**src/rtl/rocketcpu_codec_spi_target_if.sv**
```systemverilog
// Wishbone bus bundle between the CPU and the codec register mirror.
interface rocketcpu_codec_spi_target_if;
  logic [4:0]  i_wb_adr;
  logic [15:0] i_wb_dat;
  logic        i_wb_we;
  logic        i_wb_cyc;
  logic        i_wb_stb;
  logic [15:0] o_wb_dat;
  logic        o_wb_ack;

  modport master (
    output i_wb_adr, i_wb_dat, i_wb_we, i_wb_cyc, i_wb_stb,
    input  o_wb_dat, o_wb_ack
  );

  modport slave (
    input  i_wb_adr, i_wb_dat, i_wb_we, i_wb_cyc, i_wb_stb,
    output o_wb_dat, o_wb_ack
  );
endinterface

```
**src/rtl/rocketcpu_codec_spi_target.sv**
```systemverilog
// Codec control-link responder: deserialises 16-bit {addr, data} SPI frames into a
// shadow register file that the CPU reads back over Wishbone.
module rocketcpu_codec_spi_target #(
  parameter int unsigned NREGS       = 16,
  parameter int unsigned SYNC_STAGES = 2,
  parameter int unsigned RESET_ADDR  = 15
) (
  input  logic                        i_wb_clk,
  input  logic                        i_wb_rst_n,
  input  logic                        codec_clk,
  input  logic                        codec_cs,
  input  logic                        codec_di,
  rocketcpu_codec_spi_target_if.slave wb,
  output logic                        o_frame_valid,
  output logic [6:0]                  o_frame_addr,
  output logic [8:0]                  o_frame_data,
  output logic                        o_err
);

  localparam logic [4:0] StatusAdr = 5'd31;
  // Sampled vector order is {cs, clk, di}; cs presets high so a frame in flight at
  // reset release looks busy until the master really drops cs.
  localparam logic [2:0] SmpReset = 3'b100;

  typedef enum logic [1:0] {StWaitIdle, StIdle, StShift, StCommit} state_e;

  logic [2:0] raw;
  logic [2:0] smp;
  logic [2:1] hist_q;

  assign raw = {codec_cs, codec_clk, codec_di};

  if (SYNC_STAGES == 0) begin : g_direct
    assign smp = raw;
  end else begin : g_sync
    logic [2:0] sync_q [SYNC_STAGES];

    always_ff @(posedge i_wb_clk or negedge i_wb_rst_n) begin
      if (!i_wb_rst_n) begin
        for (int unsigned i = 0; i < SYNC_STAGES; i++) sync_q[i] <= SmpReset;
      end else begin
        sync_q[0] <= raw;
        for (int unsigned i = 1; i < SYNC_STAGES; i++) sync_q[i] <= sync_q[i-1];
      end
    end

    assign smp = sync_q[SYNC_STAGES-1];
  end

  always_ff @(posedge i_wb_clk or negedge i_wb_rst_n) begin
    if (!i_wb_rst_n) hist_q <= SmpReset[2:1];
    else             hist_q <= smp[2:1];
  end

  logic cs_lvl, cs_rise, cs_fall, clk_rise, di_lvl;
  assign cs_lvl   = smp[2];
  assign cs_rise  = smp[2] & ~hist_q[2];
  assign cs_fall  = ~smp[2] & hist_q[2];
  assign clk_rise = smp[1] & ~hist_q[1];
  assign di_lvl   = smp[0];

  state_e      state_q, state_d;
  logic [15:0] shift_q, shift_d;
  logic [4:0]  cnt_q, cnt_d;
  logic        commit;

  always_ff @(posedge i_wb_clk or negedge i_wb_rst_n) begin
    if (!i_wb_rst_n) begin
      state_q <= StWaitIdle;
      shift_q <= '0;
      cnt_q   <= '0;
    end else begin
      state_q <= state_d;
      shift_q <= shift_d;
      cnt_q   <= cnt_d;
    end
  end

  always_comb begin
    state_d = state_q;
    shift_d = shift_q;
    cnt_d   = cnt_q;
    commit  = 1'b0;
    unique case (state_q)
      StWaitIdle: begin
        if (!cs_lvl) state_d = StIdle;
      end
      StIdle: begin
        if (cs_rise) begin
          state_d = StShift;
          cnt_d   = '0;
          shift_d = '0;
        end
      end
      StShift: begin
        // A clk edge seen together with the cs fall belongs to no frame.
        if (cs_fall) begin
          state_d = StCommit;
        end else if (clk_rise) begin
          shift_d = {shift_q[14:0], di_lvl};
          if (cnt_q != 5'd17) cnt_d = cnt_q + 5'd1;
        end
      end
      StCommit: begin
        commit  = 1'b1;
        state_d = StIdle;
      end
      default: state_d = StWaitIdle;
    endcase
  end

  logic [6:0] f_addr;
  logic [8:0] f_data;
  logic       len_ok, do_clear, do_store, do_err;

  assign f_addr   = shift_q[15:9];
  assign f_data   = shift_q[8:0];
  assign len_ok   = (cnt_q == 5'd16);
  assign do_clear = commit & len_ok & (f_addr == 7'(RESET_ADDR));
  assign do_store = commit & len_ok & (f_addr != 7'(RESET_ADDR)) & (32'(f_addr) < NREGS);
  assign do_err   = commit & ~do_clear & ~do_store;

  logic [8:0] regs_q [NREGS];

  always_ff @(posedge i_wb_clk or negedge i_wb_rst_n) begin
    if (!i_wb_rst_n) begin
      for (int unsigned i = 0; i < NREGS; i++) regs_q[i] <= '0;
    end else if (do_clear) begin
      for (int unsigned i = 0; i < NREGS; i++) regs_q[i] <= '0;
    end else if (do_store) begin
      for (int unsigned i = 0; i < NREGS; i++) begin
        if (f_addr == 7'(i)) regs_q[i] <= f_data;
      end
    end
  end

  logic       frame_valid_q;
  logic [6:0] frame_addr_q;
  logic [8:0] frame_data_q;
  logic       err_q;
  logic [6:0] err_cnt_q;
  logic [7:0] good_cnt_q;
  logic       ack_q;
  logic [15:0] wb_dat_q;
  logic       wb_req, clr_err;
  logic [15:0] rd_data;
  logic       unused_wdat;

  assign unused_wdat = ^wb.i_wb_dat[15:1];
  assign wb_req  = wb.i_wb_cyc & wb.i_wb_stb & ~ack_q;
  assign clr_err = wb_req & wb.i_wb_we & (wb.i_wb_adr == StatusAdr) & wb.i_wb_dat[0];

  // Reads see the register file before any commit landing on the same edge.
  always_comb begin
    rd_data = '0;
    if (wb.i_wb_adr == StatusAdr) begin
      rd_data = {good_cnt_q, err_cnt_q, err_q};
    end else begin
      for (int unsigned i = 0; i < NREGS; i++) begin
        if (wb.i_wb_adr == 5'(i)) rd_data = {7'b0, regs_q[i]};
      end
    end
  end

  always_ff @(posedge i_wb_clk or negedge i_wb_rst_n) begin
    if (!i_wb_rst_n) begin
      frame_valid_q <= 1'b0;
      frame_addr_q  <= '0;
      frame_data_q  <= '0;
      err_q         <= 1'b0;
      err_cnt_q     <= '0;
      good_cnt_q    <= '0;
      ack_q         <= 1'b0;
      wb_dat_q      <= '0;
    end else begin
      frame_valid_q <= do_clear | do_store;
      if (do_store) begin
        frame_addr_q <= f_addr;
        frame_data_q <= f_data;
      end
      if (do_clear | do_store) good_cnt_q <= good_cnt_q + 8'd1;

      if (do_err)       err_q <= 1'b1;
      else if (clr_err) err_q <= 1'b0;

      if (clr_err)     err_cnt_q <= do_err ? 7'd1 : 7'd0;
      else if (do_err) err_cnt_q <= err_cnt_q + 7'd1;

      ack_q <= wb_req;
      if (wb_req) wb_dat_q <= rd_data;
    end
  end

  assign o_frame_valid = frame_valid_q;
  assign o_frame_addr  = frame_addr_q;
  assign o_frame_data  = frame_data_q;
  assign o_err         = err_q;
  assign wb.o_wb_ack   = ack_q;
  assign wb.o_wb_dat   = wb_dat_q;

endmodule

```
**src/flat_wrapper.sv**
```systemverilog
// flat-port wrapper written by rule: the top's interface ports become plain ports
module rocketcpu_codec_spi_target_flat 
#(
  parameter int unsigned NREGS       = 16,
  parameter int unsigned SYNC_STAGES = 2,
  parameter int unsigned RESET_ADDR  = 15
)
  (i_wb_clk, i_wb_rst_n, codec_clk, codec_cs, codec_di, o_frame_valid, o_frame_addr, o_frame_data, o_err, wb_i_wb_adr, wb_i_wb_dat, wb_i_wb_we, wb_i_wb_cyc, wb_i_wb_stb, wb_o_wb_dat, wb_o_wb_ack);
  rocketcpu_codec_spi_target_if wb_i ();
  input  logic i_wb_clk;
  input  logic i_wb_rst_n;
  input  logic codec_clk;
  input  logic codec_cs;
  input  logic codec_di;
  output logic o_frame_valid;
  output logic [6:0] o_frame_addr;
  output logic [8:0] o_frame_data;
  output logic o_err;
  input wire logic [$bits(wb_i.i_wb_adr)-1:0] wb_i_wb_adr;
  input wire logic [$bits(wb_i.i_wb_dat)-1:0] wb_i_wb_dat;
  input wire logic [$bits(wb_i.i_wb_we)-1:0] wb_i_wb_we;
  input wire logic [$bits(wb_i.i_wb_cyc)-1:0] wb_i_wb_cyc;
  input wire logic [$bits(wb_i.i_wb_stb)-1:0] wb_i_wb_stb;
  output wire logic [$bits(wb_i.o_wb_dat)-1:0] wb_o_wb_dat;
  output wire logic [$bits(wb_i.o_wb_ack)-1:0] wb_o_wb_ack;
  assign wb_i.i_wb_adr = wb_i_wb_adr;
  assign wb_i.i_wb_dat = wb_i_wb_dat;
  assign wb_i.i_wb_we = wb_i_wb_we;
  assign wb_i.i_wb_cyc = wb_i_wb_cyc;
  assign wb_i.i_wb_stb = wb_i_wb_stb;
  assign wb_o_wb_dat = wb_i.o_wb_dat;
  assign wb_o_wb_ack = wb_i.o_wb_ack;
  rocketcpu_codec_spi_target #(.NREGS(NREGS), .SYNC_STAGES(SYNC_STAGES), .RESET_ADDR(RESET_ADDR)) u_core (.i_wb_clk(i_wb_clk), .i_wb_rst_n(i_wb_rst_n), .codec_clk(codec_clk), .codec_cs(codec_cs), .codec_di(codec_di), .wb(wb_i), .o_frame_valid(o_frame_valid), .o_frame_addr(o_frame_addr), .o_frame_data(o_frame_data), .o_err(o_err));
endmodule
```
**config.mk**
```make
export PLATFORM = ihp-sg13g2
export DESIGN_NAME = rocketcpu_codec_spi_target_flat
export DESIGN_NICKNAME = d
export VERILOG_FILES = /design/src/rtl/rocketcpu_codec_spi_target_if.sv /design/src/rtl/rocketcpu_codec_spi_target.sv /design/src/flat_wrapper.sv
export SDC_FILE = /design/constraint.sdc
export NUM_CORES = 1
export LEC_CHECK = 0
export ABC_AREA = 1
export BUFFER_PORTS_ARGS = -buffer_cell sg13g2_buf_2
export CAP_MARGIN = 20
export CORE_UTILIZATION = 65
export CTS_CLUSTER_SIZE = 4
export DETAILED_ROUTE_END_ITERATION = 8
export PLACE_DENSITY = 0.95
export SYNTH_ARGS = -nofsm -noshare
export SYNTH_HDL_FRONTEND = slang
export SYNTH_SLANG_ARGS = --single-unit
```
**constraint.sdc**
```tcl
create_clock -name i_wb_clk -period 3.6 [get_ports i_wb_clk]
set_input_delay 0.72 -clock i_wb_clk [delete_from_list [all_inputs] [get_ports i_wb_clk]]
set_output_delay 0.72 -clock i_wb_clk [all_outputs]
set_load 0.005 [all_outputs]
```
After elaboration in Yosys (flattened, before gate mapping)
Index checks and enable logic that the tools add are counted.
- add/sub/neg operators: 3
- multipliers: 0
- divide/modulo/power cells: 0
- $lt $le $gt $ge: 1
- equality and inequality tests: 43
- shift operators: 0
- muxes and demuxes: 54
- bitwise operators: 21
- reduce and logical (&&, ||, !) cells: 41
- operator list (cell ; number):
    $mux 144 ; 2
    $mux 9 ; 32
    $mux 16 ; 4
    $eq 7x4->1 const B ; 8
    $eq 5x4->1 const B ; 8
    $reduce_bool 2->1 ; 19
    $pmux 16 s2 ; 1
    $reduce_and 2->1 ; 16
    $eq 7x3->1 const B ; 4
    $eq 5x3->1 const B ; 4
    $mux 5 ; 4
    $and 1x1->1 ; 14
    $eq 7x2->1 const B ; 2
    $mux 7 ; 2
    $eq 5x2->1 const B ; 2
    $eq 5x5->1 const B ; 2
    $pmux 5 s2 ; 1
    $add 8x1->8 const B ; 1
    $ne 2x1->1 const B ; 4
    $pmux 2 s4 ; 1
    $add 7x1->7 const B ; 1
    $eq 7x1->1 const B ; 1
    $logic_not 7->1 ; 1
    $lt 7x5->1 const B ; 1
    other kinds (16) ; 28
- register bits: 225
- latch bits: 0
- memory bits (writable): 0
- bits in read-only memories: 0
- output and inout bits: 35
- memories: 0

Logic depth before layout (Yosys ltp)
Gate-level depths: netlist of run 1.
- depth in word-level cells: 18
- mapped depth: 12
- mapped depth without buffers: 10

Worst setup path before layout of run 1
Ideal clock, no wire load.
- path kind: input to register
- start: input wb_i_wb_adr[4]
- end: register u_core.err_cnt_q[4]
- arrival time: 1.404 ns
- required time: 3.479 ns
- path slack: 2.075 ns
- cell stages on the path: 9
- buffers on the path: 1
- path through: buf_8 -> nand2_2 -> nor3_2 -> inv_4 -> nor2_2 -> inv_2 -> nand2_2 -> a21oi_1 -> nor2_1
- cells in the longest elaborated chain, start to end: 4
- elaborated cells between the ends (all ways): 5
- those cells by class: eq/ne: 1; mux: 1; bitwise: 2; reduce/logical: 1
- RTL lines (item ; line ; text):
    from (decl) ; flat_wrapper.sv:19 ; input wire logic [$bits(wb_i.i_wb_adr)-1:0] wb_i_wb_adr;
    $eq 5x5->1 (*) ; rocketcpu_codec_spi_target.sv:151 ; assign clr_err = wb_req & wb.i_wb_we & (wb.i_wb_adr == StatusAdr) & wb.i_wb_dat[0];
    $and 1x1->1 (*) (2 in series) ; rocketcpu_codec_spi_target.sv:151 ;
    $mux 7 / $reduce_bool 2->1 (equally long branches) ; - ;
    to (signal assigned) ; rocketcpu_codec_spi_target.sv:186 ; if (clr_err) err_cnt_q <= do_err ? 7'd1 : 7'd0;
    to (signal assigned) ; rocketcpu_codec_spi_target.sv:187 ; else if (do_err) err_cnt_q <= err_cnt_q + 7'd1;
    to (decl) ; rocketcpu_codec_spi_target.sv:141 ; logic [6:0] err_cnt_q;
Every way passes the cells marked *; elsewhere a longest branch is shown, timed or not.
A chain may end at the register's enable or synchronous reset.

Worst setup path in the final report of run 1
- start: input wb_i_wb_adr[0]
- end: register u_core.wb_dat_q[2] (netlist: u_core.wb.o_wb_dat[2])
- cells in the longest elaborated chain, start to end: 18
- elaborated cells between the ends (all ways): 34
- those cells by class: eq/ne: 16; mux: 17; reduce/logical: 1
- RTL lines (item ; line ; text):
    $logic_not 5->1 ; rocketcpu_codec_spi_target.sv:160 ; if (wb.i_wb_adr == 5'(i)) rd_data = {7'b0, regs_q[i]};
    $mux 9 (16 in series) ; rocketcpu_codec_spi_target.sv:160 ;
    $mux 16 (*) ; rocketcpu_codec_spi_target.sv:156 ; if (wb.i_wb_adr == StatusAdr) begin
    to (signal assigned) ; rocketcpu_codec_spi_target.sv:190 ; if (wb_req) wb_dat_q <= rd_data;
    to (decl) ; rocketcpu_codec_spi_target.sv:144 ; logic [15:0] wb_dat_q;
Marked as above.

==> results of run 1 <==
==> metrics by stage <==
stage / setup WS (ps) / util [%] / instances / total power, uW / area, sq um
global route: 1380 / 79.7 / 1389 / 8260 / 23600
global placement: 1390 / 67.3 / 1306 / 3710 / 20000
detailed placement: 1320 / 67.3 / 1306 / 3720 / 20000
CTS: 1550 / 79.7 / 1389 / 8130 / 23600
floorplan: 2080 / - / 1218 / 3630 / 19900
finish: 1430 / 79.7 / 1389 / 8160 / 23600
==> worst max-delay path: cells and delay by family <==
| family | cells | cell delay, ps |
|---|---|---|
| AND/OR/NAND/NOR | 8 | 1360 |
| buffers and inverters | 3 | 330 |
==> power by group <==
part	internal (uW)	total [uW]	switching, uW
combinational	64.2	233	169
clock	3240	4430	1190
sequential	3470	3500	38.2
==> kinds of logic after synthesis <==
group | after synthesis | synth area share [%]
AND/OR/NAND/NOR | 649 | 26.9
AO/OA/AOI/OAI | 184 | 8.68
XOR/XNOR | 7 | 0.511
buffers and inverters | 153 | 8.52
flip-flops | 225 | 55.4
==> sequential cells by signal, indices dropped and copies added, names as in the netlist, 2 cells and up <==
name,flops
u_core.o_frame_addr,7
u_core.hist_q,2
u_core.state_q,2
u_core.o_frame_data,9
u_core.wb.o_wb_dat,16
u_core.shift_q,16
u_core.g_sync.sync_q,3
u_core.err_cnt_q,7
u_core.cnt_q,5
u_core.smp,3
u_core.regs_q,144
u_core.good_cnt_q,8
==> layout make-up <==
cell class | count | area [sq um] | share of cell area [%]
repair buffers | 186 | 1440 | 6.09
clock inverters | 2 | 12.7 | 0.0538
clock buffers | 81 | 3650 | 15.5
flip-flops and latches | 225 | 11000 | 46.7
inverters | 55 | 308 | 1.31
multi-input cells | 840 | 7180 | 30.4
==> layer usage <==
metal	wire length (um)	vias up
Metal3	19600	1283
Metal2	24100	5024
Metal5	456	-
Metal4	9120	69
Metal1	-	4550
==> worst paths after layout <==
check,from,to,slack (ps),cells after the start
max,wb_i_wb_adr[0],u_core.wb.o_wb_dat[2],1430,11
min,u_core.g_sync.sync_q[5],u_core.smp[2],190,0
max reg2reg,u_core.state_q[0],u_core.regs_q[51],1600,10
min reg2reg,u_core.g_sync.sync_q[5],u_core.smp[2],190,0
max in group asynchronous,i_wb_rst_n,u_core.regs_q[67],2020,5
min in group asynchronous,i_wb_rst_n,u_core.good_cnt_q[3],720,2
==> cells in the final DEF (no fill, tap or decap) <==
| cell | Yosys | layout |
|---|---|---|
| a21o_1 | 2 | 2 |
| a21oi_1 | 126 | 126 |
| a21oi_2 | 9 | 9 |
| a22oi_1 | 1 | 1 |
| and2_1 | 3 | 3 |
| buf_1 | 35 | 137 |
| buf_16 | 0 | 80 |
| buf_2 | 18 | 49 |
| buf_8 | 35 | 1 |
| dfrbpq_1 | 225 | 225 |
| inv_1 | 52 | 53 |
| inv_2 | 2 | 3 |
| inv_4 | 1 | 1 |
| nand2_1 | 161 | 161 |
| nand2_2 | 15 | 15 |
| nand2b_1 | 6 | 6 |
| nand2b_2 | 1 | 1 |
| nand3_1 | 197 | 197 |
| nand3b_1 | 1 | 1 |
| nand4_1 | 21 | 21 |
| nor2_1 | 194 | 194 |
| nor2_2 | 7 | 7 |
| nor2b_1 | 36 | 36 |
| nor3_1 | 4 | 4 |
| nor3_2 | 3 | 3 |
| o21ai_1 | 46 | 46 |
| xnor2_1 | 4 | 4 |
| xor2_1 | 3 | 3 |
==> flow_metrics.env, run 1 <==
export IMPL_arrival_ps=2420
export IMPL_hold_viol_final=0
export IMPL_cts_tree="built"
export IMPL_fin_crit_sh_pct=60.3
export IMPL_ys_types=28
export IMPL_clk_path_buf_depth=3
export IMPL_rows=45
export IMPL_drtIter0Drc=1438
export IMPL_max_freq_mhz=461
export IMPL_peakVddDrop_uv=8610
export IMPL_synth_fp_nets=1247
export IMPL_metal2_usage_pct=41.5
export IMPL_drcViolationCount=0
export IMPL_critPathMaxStageDelay_ps=640
export IMPL_ys_ff_latch=225
export IMPL_cp_required_ps=3850
export IMPL_clock_latency_ps=390
export IMPL_min_period_ps=2170
export IMPL_firstDrtPassIters=7
export IMPL_grt_pass1_vias=10200
export IMPL_cts_resized_gates=0
export IMPL_yosys_top_cells_count="dfrbpq_1, nand3_1, nor2_1, nand2_1, a21oi_1"
export IMPL_globalRoutemetal4Util_pct=4.29
export IMPL_yosys_warnings=1
export IMPL_tapCellCount=0
export IMPL_track_usage_pct=15.9
export IMPL_post_drt_wl_per_cell_um=38.4
export IMPL_detail_route_antenna_nets=0
export IMPL_synth_most_common_cell="dfrbpq_1"
export IMPL_postRouteWirelength_mm=53.4
export IMPL_crit_chain="buf_2, inv_1, nor3_1, nand2_1, inv_1, nand2_1, nand2_1, nor2_1, nand2_1, nor2_1, nor2_1"
export IMPL_nFillCells=847
export IMPL_area_growth_pct=18.7
export IMPL_power_density_mw_per_mm2=346
export IMPL_drv_fanout=1
export IMPL_top_usage_layer="Metal2"
export IMPL_rsz0062_at_grt="false"
export IMPL_postCtsSetupBuffers=0
export IMPL_crit_slowest_cell="nor3_1"
export IMPL_tns_ps=0
export IMPL_synth_area_leader_cell="dfrbpq_1"
export IMPL_syn_inst=1218
export IMPL_clock_skew_ps=8.24
export IMPL_grt_pass1_wl_mm=79.6
export IMPL_die_h_um=210
export IMPL_hold_ws_ps=193
export IMPL_via_per_inst=7.87
export IMPL_grt_util_metal3_pct=20.7
export IMPL_violations="max-fanout violations"
export IMPL_ys_flop_type="dfrbpq_1"
export IMPL_start_kind="input port"
export IMPL_avgSynthCellArea_sq_um=16.3
export IMPL_dp_hpwl_mm=29.3
export IMPL_p_leak_uw=0.633
export IMPL_hp_class="reg2reg"
export IMPL_vias=10900
export IMPL_netlist_area_leader_share_pct=55.4
export IMPL_synth_area_top_cells="dfrbpq_1, nand3_1, nor2_1, nand2_1, a21oi_1"
export IMPL_grt_ovfl_total=0
export IMPL_ys_seq_area_share_pct=55.4
export IMPL_start_util_pct=67.1
export IMPL_drive_gt1_share_pct=12.2
export IMPL_dieArea_sq_mm=0.0441
export IMPL_h_tree_depth=4
export IMPL_die_x_um=210
export IMPL_gp_congestion=0.505
export IMPL_cts_hold_repair_buffers=0
export IMPL_setup_viol=0
export IMPL_clk_transition_reported_paths_ps=20
export IMPL_clock_root_buffer="buf_8"
export IMPL_buffer_ports_inserted=48
export IMPL_tightestPinTransition_ps=843
export IMPL_outcome="finished with violations"
export IMPL_critPathMostFrequentCell="nand2_1"
export IMPL_drv_slew=0
export IMPL_netlist_area_sq_mm=0.0199
export IMPL_top_level_ports=64
export IMPL_cts_sinks=225
export IMPL_grt_max_degree=17
export IMPL_diodes=0
export IMPL_worstPathMaxFanout=8
export IMPL_antenna_found_initial=0
export IMPL_critical_path_class="in2reg"
export IMPL_coreArea_sq_mm=0.0296
export IMPL_cp_end_kind="flip-flop"
export IMPL_fin_nets=1411
export IMPL_cap_violations=0
export IMPL_slew_headroom_pct=66.4
export IMPL_cts_buffers=74
Power figures use the tool's default switching activity.
==> run 2, diff against run 1 <==
CORE_UTILIZATION = 60   (was 65)
PLACE_DENSITY = 0.92   (was 0.95)
clock period = 2.15 ns   (was 3.6 ns; I/O delays follow)
==> run 2 against run 1 <==
  * The run still ends with max-fanout violations unresolved
  * Global-route usage fell by 1.4 points
  * Utilization decreased by 5.9 points
  * Register-to-register slack lost 1200 ps
  * Largest cell class unchanged
  * Largest power group unchanged
==> flow_metrics.env, run 2 (same netlist as run 1, synthesis figures left out) <==
export IMPL_outcome="finished with violations"
export IMPL_violations="max-fanout violations"
export IMPL_antenna_found_initial=0
export IMPL_worstPathMaxFanout=8
export IMPL_buffer_ports_inserted=48
export IMPL_clock_latency_ps=400
export IMPL_coreArea_sq_mm=0.0322
export IMPL_clk_transition_reported_paths_ps=20
export IMPL_drv_fanout=1
export IMPL_rows=47
export IMPL_slew_headroom_pct=77.8
export IMPL_globalRoutemetal4Util_pct=3.53
export IMPL_cp_required_ps=2400
export IMPL_clock_skew_ps=11.7
export IMPL_rsz0062_at_grt="false"
export IMPL_hp_class="in2reg"
export IMPL_gp_congestion=0.482
export IMPL_cts_tree="built"
export IMPL_top_level_ports=64
export IMPL_clock_root_buffer="buf_8"
export IMPL_firstDrtPassIters=5
export IMPL_drtIter0Drc=1283
export IMPL_power_density_mw_per_mm2=573
export IMPL_start_kind="flip-flop"
export IMPL_postCtsSetupBuffers=0
export IMPL_dieArea_sq_mm=0.0471
export IMPL_tapCellCount=0
export IMPL_h_tree_depth=4
export IMPL_worst_slack_ps=352
export IMPL_final_cell_mix="dfrbpq_1, nand3_1, nor2_1"
export IMPL_largest_reg_flops=144
export IMPL_start_util_pct=61.7
export IMPL_clk_path_buf_depth=3
export IMPL_nFillCells=1139
export IMPL_detail_route_antenna_nets=0
export IMPL_peakVddDrop_uv=14800
export IMPL_cts_hold_repair_buffers=0
export IMPL_metal2_usage_pct=37.5
export IMPL_dp_hpwl_mm=29.8
export IMPL_hold_viol_final=0
export IMPL_diodes=0
export IMPL_grt_pass1_vias=10300
export IMPL_drv_slew=0
export IMPL_min_period_ps=1800
export IMPL_cap_violations=0
export IMPL_fin_crit_sh_pct=83.6
export IMPL_vias=10900
export IMPL_grt_ovfl_total=0
export IMPL_dp_slack_ps=390
export IMPL_cp_end_kind="flip-flop"
export IMPL_p_leak_uw=0.768
export IMPL_drcViolationCount=0
export IMPL_postRouteWirelength_mm=52.2
export IMPL_tns_ps=0
export IMPL_grt_util_metal3_pct=19.5
export IMPL_final_common_cell="dfrbpq_1"
export IMPL_area_growth_pct=19.5
export IMPL_critical_path_class="reg2reg"
export IMPL_fin_nets=1429
export IMPL_die_h_um=217
export IMPL_via_per_inst=7.78
export IMPL_setup_viol=0
export IMPL_post_drt_wl_per_cell_um=37.1
export IMPL_cts_buffers=74
export IMPL_top_register="u_core.regs_q"
export IMPL_max_freq_mhz=556
export IMPL_cts_resized_gates=0
export IMPL_tightestPinTransition_ps=556
export IMPL_grt_pass1_wl_mm=78.4
export IMPL_track_usage_pct=14.5
export IMPL_die_x_um=217
export IMPL_drive_gt1_share_pct=12.8
export IMPL_grt_max_degree=17
export IMPL_cts_sinks=225
export IMPL_arrival_ps=2050
export IMPL_top_usage_layer="Metal2"
run 2: worst max-delay path: stages, from the launching register on:
cell	delay, ps
dfrbpq_1	290
nand2_1	170
nor2_2	170
nand2b_2	140
buf_1	230
a21oi_2	270
buf_1	220
nor2_1	70
a21oi_1	100
run 2: worst paths after layout:
kind / cells past startpoint / from / to / slack, ps
worst max-delay path: 8 / u_core.shift_q[12] / u_core.regs_q[71] / 350
min in group asynchronous: 2 / i_wb_rst_n / u_core.shift_q[3] / 450
max in group asynchronous: 4 / i_wb_rst_n / u_core.regs_q[58] / 1120
worst min-delay path: 1 / codec_clk / u_core.g_sync.sync_q[4] / 130
worst max register to register: 8 / u_core.shift_q[12] / u_core.regs_q[71] / 350
worst min register to register: 0 / u_core.g_sync.sync_q[3] / u_core.smp[0] / 190
run 2: power breakdown:
| part | switching [uW] | internal (uW) |
|---|---|---|
| clock network | 1940 | 5420 |
| registers | 62.1 | 5800 |
| logic | 282 | 113 |
| total | 2280 | 11300 |
run 2: metal layers:
layer / vias to the layer above / wire length (um)
Metal4: 40 / 8510
Metal3: 1242 / 20000
Metal2: 5077 / 23400
Metal5: - / 355
Metal1: 4588 / -
run 2: cell type report:
class                   count  area (sq um)  share of cell area [%]
inverters                  55           308                    1.30
clock buffers              81          3650                    15.4
clock inverters             2          12.7                  0.0534
multi-input cells         840          7180                    30.2
flip-flops and latches    225         11000                    46.4
repair buffers            204          1600                    6.73
run 2: metrics by stage:
stage | hold WS, ps | instances | util (%) | power, uW | cell area, sq um
after floorplan | 184 | 1218 | - | 6070 | 19900
after global placement | 184 | 1324 | 62.4 | 6220 | 20100
after detailed placement | 184 | 1324 | 62.4 | 6240 | 20100
after CTS | 112 | 1407 | 73.8 | 13600 | 23800
after global routing | 94.8 | 1407 | 73.8 | 13800 | 23800
final | 129 | 1407 | 73.8 | 13600 | 23800
==> run 3, diff against run 2 <==
CORE_UTILIZATION = 54   (was 60)
PLACE_DENSITY = 0.88   (was 0.92)
clock period = 1.6 ns   (was 2.15 ns; I/O delays follow)
==> run 3 against run 2 <==
  * The flow still finishes with violations (max-fanout violations)
  * Design area grew 2.6%
  * Clock-buffer cell count is the same
  * Combinational power grew 40%
  * Wire length shrank 5.5%
  * Via count shrank 3.1%
  * Hold slack lost 91 ps
  * Non-clock buffer count grew 42
  * Die area grew 9.3%
  * Critical path type unchanged
==> flow_metrics.env, run 3 (same netlist as run 1, synthesis figures left out) <==
export IMPL_area_growth_pct=22.6
export IMPL_vias=10600
export IMPL_grt_pass1_wl_mm=73.0
export IMPL_clk_transition_reported_paths_ps=20
export IMPL_crit_slowest_cell="dfrbpq_1"
export IMPL_cts_sinks=225
export IMPL_clk_path_buf_depth=3
export IMPL_gp_congestion=0.503
export IMPL_arrival_ps=1810
export IMPL_clock_skew_ps=12.7
export IMPL_cts_buffers=74
export IMPL_fin_nets=1471
export IMPL_globalRoutemetal4Util_pct=2.12
export IMPL_route_metal3_wl_mm=19.0
export IMPL_critPathMaxStageDelay_ps=280
export IMPL_top_usage_layer="Metal2"
export IMPL_p_leak_uw=0.994
export IMPL_die_h_um=227
export IMPL_fin_crit_sh_pct=97.9
export IMPL_via_per_inst=7.32
export IMPL_metal2_usage_pct=31.7
export IMPL_largest_reg_flops=144
export IMPL_peakVddDrop_uv=61400
export IMPL_min_period_ps=1570
export IMPL_violations="max-fanout violations"
export IMPL_drv_slew=0
export IMPL_dieArea_sq_mm=0.0515
export IMPL_drcViolationCount=0
export IMPL_outcome="finished with violations"
export IMPL_track_usage_pct=12.4
export IMPL_hold_viol_final=0
export IMPL_clock_latency_ps=400
export IMPL_clock_root_buffer="buf_8"
export IMPL_wl_metal2_mm=23.1
export IMPL_antenna_found_initial=0
export IMPL_rsz0062_at_grt="true"
export IMPL_worstPathMaxFanout=8
export IMPL_r2r_cells=8
export IMPL_power_density_mw_per_mm2=749
export IMPL_cts_tree="built"
export IMPL_diodes=0
export IMPL_cp_required_ps=1850
export IMPL_crit_chain="nand2_1, nor2_2, nand2b_2, buf_1, a21oi_2, buf_1, nor2_1, a21oi_1"
export IMPL_hp_start="codec_cs"
export IMPL_drv_fanout=1
export IMPL_slew_headroom_pct=83.7
export IMPL_r2r_start="u_core.shift_q[12]"
export IMPL_die_x_um=227
export IMPL_firstDrtPassIters=5
export IMPL_dp_hpwl_mm=30.1
export IMPL_start_util_pct=55.0
export IMPL_tns_ps=0
export IMPL_coreArea_sq_mm=0.0362
export IMPL_cp_end_kind="flip-flop"
export IMPL_top_level_ports=64
export IMPL_nFillCells=1405
export IMPL_top_register="u_core.regs_q"
export IMPL_tapCellCount=0
export IMPL_post_drt_wl_per_cell_um=34.1
export IMPL_tightestPinTransition_ps=408
export IMPL_cap_violations=0
export IMPL_fin_area_sq_mm=0.0244
export IMPL_buffer_ports_inserted=48
export IMPL_start_kind="flip-flop"
export IMPL_critical_path_class="reg2reg"
export IMPL_grt_max_degree=17
export IMPL_grt_pass1_vias=9910
export IMPL_hold_depth=2
export IMPL_place_area_sq_mm=0.0206
export IMPL_critPathMostFrequentCell="buf_1"
export IMPL_crit_start="u_core.shift_q[12]"
export IMPL_setup_viol=0
export IMPL_hold_ws_ps=37.5
export IMPL_rows=50
export IMPL_max_freq_mhz=639
export IMPL_grt_util_metal3_pct=17.4
export IMPL_drive_gt1_share_pct=15.9
export IMPL_route_metal4_wl_mm=6.70
export IMPL_final_cell_mix="dfrbpq_1, nand3_1, nor2_1"
export IMPL_grt_ovfl_total=0
export IMPL_postRouteWirelength_mm=49.4
export IMPL_detail_route_antenna_nets=0
export IMPL_drtIter0Drc=1063
export IMPL_h_tree_depth=4
export IMPL_hp_class="in2reg"
export IMPL_final_common_cell="dfrbpq_1"
==> run 3: cell count changes in the layout (fill, tap and decap cells not counted) <==
cell	delta
buf_8	+12
buf_1	-11
dlygate4sd3_1	+2
buf_2	+34
buf_4	+5
==> run 3: worst paths after layout <==
path,endpoint,slack [ps]
max in group asynchronous,u_core.regs_q[69],850
min in group asynchronous,u_core.regs_q[108],340
hold reg to reg,u_core.smp[0],190
hold / removal,u_core.g_sync.sync_q[5],40
setup / recovery,u_core.regs_q[9],30
setup reg to reg,u_core.regs_q[9],30
==> run 3: cell type report <==
type | count | area [sq um] | area share, %
sequential | 225 | 11000 | 45.2
timing repair buffer | 246 | 2220 | 9.09
inverter | 55 | 308 | 1.26
multi-input combinational | 840 | 7180 | 29.4
clock inverter | 2 | 12.7 | 0.0521
clock buffer | 81 | 3650 | 15.0
==> run 3: what timing repair did <==
action                     4_1_cts  5_1_grt
setup buffers                    5        8
hold endpoints to repair         2        0
resized for setup                0       15
hold buffers                     2        0
pin swaps                        2        3
setup endpoints to repair       10       96
==> run 3: where the power goes <==
part           total (uW)  internal, uW  switching [uW]
sequential           7880          7800            81.5
combinational         553           176             377
clock                9840          7280            2560
total               18300         15300            3020
==> run 3: through the flow <==
stage                     cells  total power [uW]  util, %  worst slack [ps]
after detailed placement   1351              8420     56.8              37.7
after global placement     1351              8390     56.8               105
final                      1449             18300     67.4              33.9
after floorplan            1218              8160        -               468
after CTS                  1441             18200     67.1              18.0
after global routing       1449             18500     67.4             -27.4
==> run 3: critical path: cells and delay by family, from the launching register on <==
kind,cells,cell delay (ps)
AND/OR/NAND/NOR,4,520
buffers and inverters,2,360
flip-flops,1,280
AO/OA/AOI/OAI,2,270
==> run 3: per-layer routing <==
metal   part of all wire, %  vias up
Metal5                  1.1        -
Metal4                   14       65
Metal3                   39      950
Metal2                   47     4921
Metal1                    -     4668
